**src/rtl/logreg_mac_sched.sv**
```systemverilog
// Time-shared MAC sequencer: per-class inner products of a pixel window against a theta ROM.
// Optional argmax over the per-class results is built when LOGREG_ARGMAX_EN is defined.
module logreg_mac_sched #(
  parameter int NUM_FEAT  = 81,
  parameter int NUM_CLASS = 10,
  parameter int XW        = 7,
  parameter int TW        = 32,
  parameter int AW        = $clog2(NUM_CLASS*NUM_FEAT),
  parameter int CW        = $clog2(NUM_CLASS)
) (
  input  logic                   clk_i,
  input  logic                   rst_i,
  input  logic                   in_valid_i,
  output logic                   in_ready_o,
  input  logic [NUM_FEAT*XW-1:0] xarray_i,
  output logic [AW-1:0]          theta_addr_o,
  input  logic [TW-1:0]          theta_data_i,
  output logic                   hp_valid_o,
  output logic [TW-1:0]          hprime_o,
  output logic [CW-1:0]          hp_class_o,
  output logic                   done_o,
  output logic [CW-1:0]          best_class_o
);
  localparam int KW = $clog2(NUM_FEAT+1);
  localparam logic [KW-1:0] K_END  = KW'(NUM_FEAT);
  localparam logic [CW-1:0] C_LAST = CW'(NUM_CLASS-1);

  typedef enum logic [1:0] {IDLE, MAC, EMIT, DONE} state_e;
  state_e state_q, state_d;

  logic [NUM_FEAT-1:0][XW-1:0] win_q, win_d;
  logic [CW-1:0] c_q, c_d, hpc_q, hpc_d;
  logic [KW-1:0] k_q, k_d;
  logic [AW-1:0] addr_q, addr_d;
  logic          issue_q, issue_d;
  logic [XW-1:0] xk_q, xk_d;
  logic [TW-1:0] acc_q, acc_d, hprime_q, hprime_d;

  // State register and datapath registers
  always_ff @(posedge clk_i) begin
    if (rst_i) begin
      state_q  <= IDLE;
      win_q    <= '0;
      c_q      <= '0;
      k_q      <= '0;
      addr_q   <= '0;
      issue_q  <= 1'b0;
      xk_q     <= '0;
      acc_q    <= '0;
      hprime_q <= '0;
      hpc_q    <= '0;
    end else begin
      state_q  <= state_d;
      win_q    <= win_d;
      c_q      <= c_d;
      k_q      <= k_d;
      addr_q   <= addr_d;
      issue_q  <= issue_d;
      xk_q     <= xk_d;
      acc_q    <= acc_d;
      hprime_q <= hprime_d;
      hpc_q    <= hpc_d;
    end
  end

  // Next-state logic
  always_comb begin
    state_d = state_q;
    case (state_q)
      IDLE: if (in_valid_i) state_d = MAC;
      MAC:  if (k_q == K_END && issue_q) state_d = EMIT;
      EMIT: state_d = (c_q == C_LAST) ? DONE : MAC;
      DONE: state_d = IDLE;
      default: state_d = IDLE;
    endcase
  end

  // Datapath next values. The address counter runs straight through all classes,
  // so c*NUM_FEAT+k never needs a multiplier.
  always_comb begin
    win_d    = win_q;
    c_d      = c_q;
    k_d      = k_q;
    addr_d   = addr_q;
    issue_d  = 1'b0;
    xk_d     = xk_q;
    acc_d    = acc_q;
    hprime_d = hprime_q;
    hpc_d    = hpc_q;
    case (state_q)
      IDLE: if (in_valid_i) begin
        win_d  = xarray_i;
        c_d    = '0;
        k_d    = '0;
        addr_d = '0;
        acc_d  = '0;
      end
      MAC: begin
        if (k_q < K_END) begin
          issue_d = 1'b1;
          xk_d    = win_q[k_q];
          k_d     = k_q + 1'b1;
          addr_d  = addr_q + 1'b1;
        end
        // Low TW bits of the unsigned product equal signed theta x zero-extended pixel
        if (issue_q) acc_d = acc_q + (theta_data_i * TW'(xk_q));
        if (state_d == EMIT) begin
          hprime_d = acc_d;
          hpc_d    = c_q;
        end
      end
      EMIT: if (c_q != C_LAST) begin
        c_d   = c_q + 1'b1;
        k_d   = '0;
        acc_d = '0;
      end
      default: ;
    endcase
  end

  // Output logic
  always_comb begin
    in_ready_o = (state_q == IDLE) && !rst_i;
    hp_valid_o = (state_q == EMIT);
    done_o     = (state_q == DONE);
  end

  assign theta_addr_o = addr_q;
  assign hprime_o     = hprime_q;
  assign hp_class_o   = hpc_q;

`ifdef LOGREG_ARGMAX_EN
  logic [CW-1:0] best_q, best_d;
  logic [TW-1:0] bestv_q, bestv_d;

  always_ff @(posedge clk_i) begin
    if (rst_i) begin
      best_q  <= '0;
      bestv_q <= '0;
    end else begin
      best_q  <= best_d;
      bestv_q <= bestv_d;
    end
  end

  // Strictly greater replaces, so ties keep the lowest class index
  always_comb begin
    best_d  = best_q;
    bestv_d = bestv_q;
    if (state_q == EMIT && (c_q == '0 || $signed(hprime_q) > $signed(bestv_q))) begin
      best_d  = c_q;
      bestv_d = hprime_q;
    end
  end

  assign best_class_o = best_q;
`else
  assign best_class_o = '0;
`endif

endmodule

```
**config.mk**
```make
export PLATFORM = asap7
export DESIGN_NAME = logreg_mac_sched
export DESIGN_NICKNAME = d
export VERILOG_FILES = /design/src/rtl/logreg_mac_sched.sv
export SDC_FILE = /design/constraint.sdc
export NUM_CORES = 2
export LEC_CHECK = 0
export ABC_AREA = 1
export BUFFER_PORTS_ARGS = -buffer_cell BUFx4_ASAP7_75t_R
export CORE_MARGIN = 2
export CORE_UTILIZATION = 35
export CORNER = BC
export CTS_BUF_LIST = BUFx4_ASAP7_75t_R BUFx8_ASAP7_75t_R
export DETAILED_ROUTE_END_ITERATION = 10
export RECOVER_POWER = 25
export SLEW_MARGIN = 10
export SYNTH_ARGS = -nofsm -noshare
export SYNTH_HDL_FRONTEND = slang
export SYNTH_SLANG_ARGS = --single-unit
export TNS_END_PERCENT = 5
```
**constraint.sdc**
```tcl
# times in ps, capacitances in fF
create_clock -name clk_i -period 600 [get_ports clk_i]
set_input_delay 30 -clock clk_i [delete_from_list [all_inputs] [get_ports clk_i]]
set_output_delay 30 -clock clk_i [all_outputs]
set_load 0.5 [all_outputs]
```
# Yosys cells after proc, flatten, opt, wreduce, memory -nomap -nowiden
# Cells that the tools add are included.
[classes]
multipliers = 1
reduce_logical = 15
mux = 21
eq_ne = 10
bitwise = 1
addsub = 4
n_lt_le_gt_ge = 2
[op_table]
columns = ["operator", "n"]
rows = [
  ["2-to-1 mux 32 bit", 3],
  ["one-hot mux 32 bit (3 select lines)", 1],
  ["binary-select mux 7 bit (select 7 bit)", 1],
  ["adder 32 bit", 1],
  ["multiplier 32 x 7 -> 32 bit", 1],
  ["2-to-1 mux 7 bit", 4],
  ["one-hot mux 7 bit (3 select lines)", 1],
  ["2-to-1 mux 10 bit", 2],
  ["one-hot mux 10 bit (2 select lines)", 1],
  ["adder 10 x 1 -> 10 bit (second input constant)", 1],
  ["AND reduction 3 bit", 3],
  ["< comparator 7 x 8 -> 1 bit (second input constant)", 1],
  ["2-to-1 mux 4 bit", 2],
  ["one-hot mux 2 bit (4 select lines)", 1],
  ["one-hot mux 4 bit (2 select lines)", 1],
  ["adder 7 x 1 -> 7 bit (second input constant)", 1],
  ["equality test 7 bit (second input constant)", 1],
  ["< comparator 7 bit (second input constant)", 1],
  ["equality test 2 bit (second input constant)", 3],
  ["2-to-1 mux 2 bit", 3],
  ["AND reduction 2 bit", 3],
  ["adder 4 x 1 -> 4 bit (second input constant)", 1],
  ["equality test 4 bit (second input constant)", 1],
  ["!= test 2 bit (second input constant)", 2],
  ["other kinds (12)", 14],
]
[totals]
out_inout_bits = 53
input_bits = 602
reg_bits = 666

# Longest topological paths before layout
[logic_depth]
ltp_word = 6
depth_mapped = 25
depth_no_buf = 24

# Least setup slack after synthesis
# No wires, ideal clock.
[synth_timing]
path_kind = "register to register"
startpoint = "reg xk_q[1]"
endpoint = "reg acc_q[21]"
path_buffers = 2
setup_slack_ps = 66.1
stages_incl_launch_ff = 22
required_ps = 586.1
arrival_ps = 520.0
path_cell_list = "DFFHQNx1 BUFx3 BUFx2 NOR2x1 FAx1 INVx1 FAx1 FAx1 FAx1 INVx1 FAx1 INVx1 AOI21x1 OAI21x1 NAND2x1 NAND2x1 INVx1 OAI21x1 XOR2x2 AND2x2 OAI21x1 AOI21x1"
[synth_via]
elab_chain_len = 4
[synth_rtl]
columns = ["item", "line", "source"]
rows = [
  ["start, declared", "36", "logic [XW-1:0] xk_q, xk_d;"],
  ["start signal, assigned", "59", "xk_q <= xk_d;"],
  ["multiplier 32 x 7 -> 32 bit", "106", "if (issue_q) acc_d = acc_q + (theta_data_i * TW'(xk_q));"],
  ["adder 32 bit", "106", ""],
  ["2-to-1 mux 32 bit", "106", ""],
  ["one-hot mux 32 bit (3 select lines)", "90", "case (state_q)"],
  ["end signal, assigned", "49", "acc_q <= '0;"],
  ["end signal, assigned", "60", "acc_q <= acc_d;"],
  ["end, declared", "37", "logic [TW-1:0] acc_q, acc_d, hprime_q, hprime_d;"],
]
# No other way between the ends.
# A chain may end at the register's enable or synchronous reset.

# Worst setup path in the final report
[layout_timing]
startpoint = "reg xk_q[6]"
endpoint = "reg acc_q[19]"
# The elaborated chain is that of the path after synthesis.

==> impl_results.md <==
* Status: finished, violations left
* Failing checks: capacitance limit, slew limit
* Hold EP: win_q[492]
* Vias per cell at 7.173
* Chip width at 44.46 um
* RSZ-0062 raised after global routing: no
* R2R depth at 17
* Initial DRC Count at 871
* Final Wtd Congestion at 0.6172
* Share of cells above drive strength 1 at 53.60%
* Skew-Pair Late Insertion Delay at 81 ps
* Commonest non-fill, non-tap cell in the layout: BUFx2
* WP data arrival at 635 ps
* NumNets Final at 7592
* MaxCap Viol Count at 1
* Ant diodes at 0
* Placed insts at 5360
* Endpoints failing setup at 0
* #FFs+latches synth at 666
* First-pass GRT wire length at 27370 um
* Register area share after synthesis at 33.89%
* Crit-path cells: BUFx3 > NOR2x1 > FAx1 > INVx1 > FAx1 > FAx1 > FAx1 > NOR2x1 > AO21x1 > NAND2x1 > NAND2x1 > OAI21x1 > NOR2x1 > OR3x1 > AOI21x1 > OAI21x1 > AOI21x1
* Worst r2r src: xk_q[6]
* H-tree levels at 3
* Clock buffer depth at 3
* CP Max Fanout at 9
* Wire per inst at 2.725 um
* Clock transition at path regs at 13 ps
* Slew Viols, Final at 94
* Design Area, Final at 784.1 um2
* Filler cells at 7999
* Pwr dens at 7038 nW/um2
* Core ar. at 1625 um2
* Family with the most delay on the worst path: adder cells
* Tot GR Track Use at 11.21%
* Hold Path Stages at 5
* Yosys Warn Count at 1
* Worst setup margin at 26.11 ps
* Hold_sp: xarray_i[492]
* Cell Area, Synth at 573.0 um2
* Post-DP Area at 632.9 um2
* Crit start category: flop
* Yosys top cell area share at 33.89%
* Largest net degree at the start of global routing at 130
* Clock Skew at 8.274 ps
* Die height at 44.46 um
* Most frequent cells in the layout: 1761 x BUFx2, 747 x OA21x2, 676 x BUFx4, 662 x DFFHQNx1, 499 x AO21x1
* Top cells by area, synth: DFFHQNx1 34%, OA21x2 13%, AOI21x1 9.0%
* Die ar. at 1977 um2
* Starting Density at 35.26%
* Tightest Pin Transition at 534.5 ps
* CP required at 661 ps
* DRT antenna net count at 0
* DRC viols at 0
* CTS tree: done
* DRT Wirelength at 19780 um
* Port Buf Inserts at 650
* DR vias at 52071
* Post-synth top area cell: DFFHQNx1
* Vias in the first global route at 44524
* Drt first pass iters at 7
* Hold crit path type: in2reg
* Sink Count at 666
* Ys flop type: DFFHQNx1
* Layout area overhead at 36.83%
* CP Buf/Inv Count at 2
* Most Frequent Cell on Critical Path: FAx1
* Clock root cell: BUFx8
* Synthesized netlist cell count at 4611
* Avg Cell Area, Syn at 0.1243 um2
* Critical path's largest stage delay at 86 ps
* Hpwl dp at 13790 um
* CTS Buf Count at 84
* Minimum clock period at 573.9 ps
* Worst vdd ir at 0.002231 V
* DP Worst Slack at 21.21 ps
* Distinct cell type count after synthesis at 46
* Fmax at 1.743 GHz
* Setup TNS at 0 ps
* Worst setup path category: reg2reg
* Non-Filler Instances at 7259
* Leak Pwr at 496.8 nW
* Endpoint class of the critical path: flop
* Part of the cycle the worst path needs at 95.65%
* Global route overflow at 0
* Critical-path top delay cell: FAx1
* Ys async rst share at 0%
* Slew margin rel. at -67.04%
* Site Rows at 149
* Final Hold Viols at 0
* R2r setup slk at 26 ps
* Reg-to-reg endpoint: acc_q[19]
* IO Pins at 655
cell families after synthesis:
logic type / count (synthesis) / synth area share [%]
other cells: 1 / 0.007633
simple gates: 867 / 13.56
xor+xnor: 66 / 1.857
flops: 666 / 33.89
compound gates: 1997 / 36.34
fa+ha+maj: 164 / 5.816
buf+inv: 850 / 8.526
state kept, by name, indices dropped and copies added (netlist names):
| name | flops |
|---|---|
| state_q | 2 |
| xk_q | 7 |
| theta_addr_o | 10 |
| issue_q | 1 |
| win_q | 567 |
| c_q | 4 |
| k_q | 7 |
| hp_class_o | 4 |
| hprime_o | 32 |
| acc_q | 32 |
worst max-delay path by stage:
stage / from / to / slack [ps] / cells after the start
floorplan: xk_q[1] / acc_q[21] / 66 / 21
global placement: xk_q[1] / hprime_o[15] / 24 / 17
detailed placement: xk_q[1] / acc_q[18] / 21 / 18
CTS: xk_q[4] / acc_q[26] / 15 / 18
global route: xk_q[4] / hprime_o[31] / 4 / 18
finish: xk_q[6] / acc_q[19] / 26 / 17
where the power goes:
part	switching (mW)	internal, mW	leakage (nW)
Clock	0.681	0.903	19.2
Sequential	0.0970	1.84	108
Combinational	0.975	1.02	370
Total	1.75	3.76	497
tightest hold or removal path: cells and delay by family:
kind                   cells  cell delay, ps
AOI/OAI and AO/OA          1              16
buffers and inverters      4              52
through the flow:
stage / util (%) / hold slack (ps) / total power [mW]
global route: 48.25 / -0.6665 / 5.664
finish: 48.25 / 6.187 / 5.518
floorplan: - / 35.13 / 3.324
global placement: 38.95 / 38.98 / 3.649
CTS: 45.35 / -33.95 / 5.390
detailed placement: 38.95 / 38.78 / 3.653
cell type report:
class                   count  area, um2  area share, %
clock buffers             131      20.95          2.672
clock inverters            13      2.479         0.3161
inverters                 489      21.70          2.767
multi-input cells        3094      329.9          42.08
flip-flops and latches    666      194.3          24.78
well taps                 373      10.88          1.387
tie cells                   4     0.1750        0.02231
repair buffers           2489      203.7          25.98
synth_stat cells (4+ instances only):
library cell    n
AOI22x1         7
XOR2x2         43
NAND2x1       405
OA211x2       149
INVx1         479
OA21x2        747
NOR3x1          8
DFFHQNx1      666
OAI21x1       123
FAx1          162
BUFx3          20
AO21x1        499
OAI22x1         4
AND3x1         46
NAND3x1        12
AO22x1          8
AND2x2         66
NAND2x2         4
XNOR2x2        19
OR2x2           5
INVx2           6
AO32x1         11
AOI21x1       441
XOR2x1          4
BUFx2         332
NOR2x1        314
repair_timing:
action,in CTS,in global routing
hold endpoints to repair,568,275
hold buffers,1104,646
resized for setup,0,1
endpoints found under the setup margin,0,20
setup buffers,0,2
metal layers:
layer,vias to the layer above,wire [um],track usage (%)
M3,3450,9460,22.08
M4,611,2457,4.773
M6,2,0,0
M5,2,921,3.387
M7,-,11,0
M2,28594,6927,24.55
M1,19412,-,-
Power figures use the tool's default switching activity.
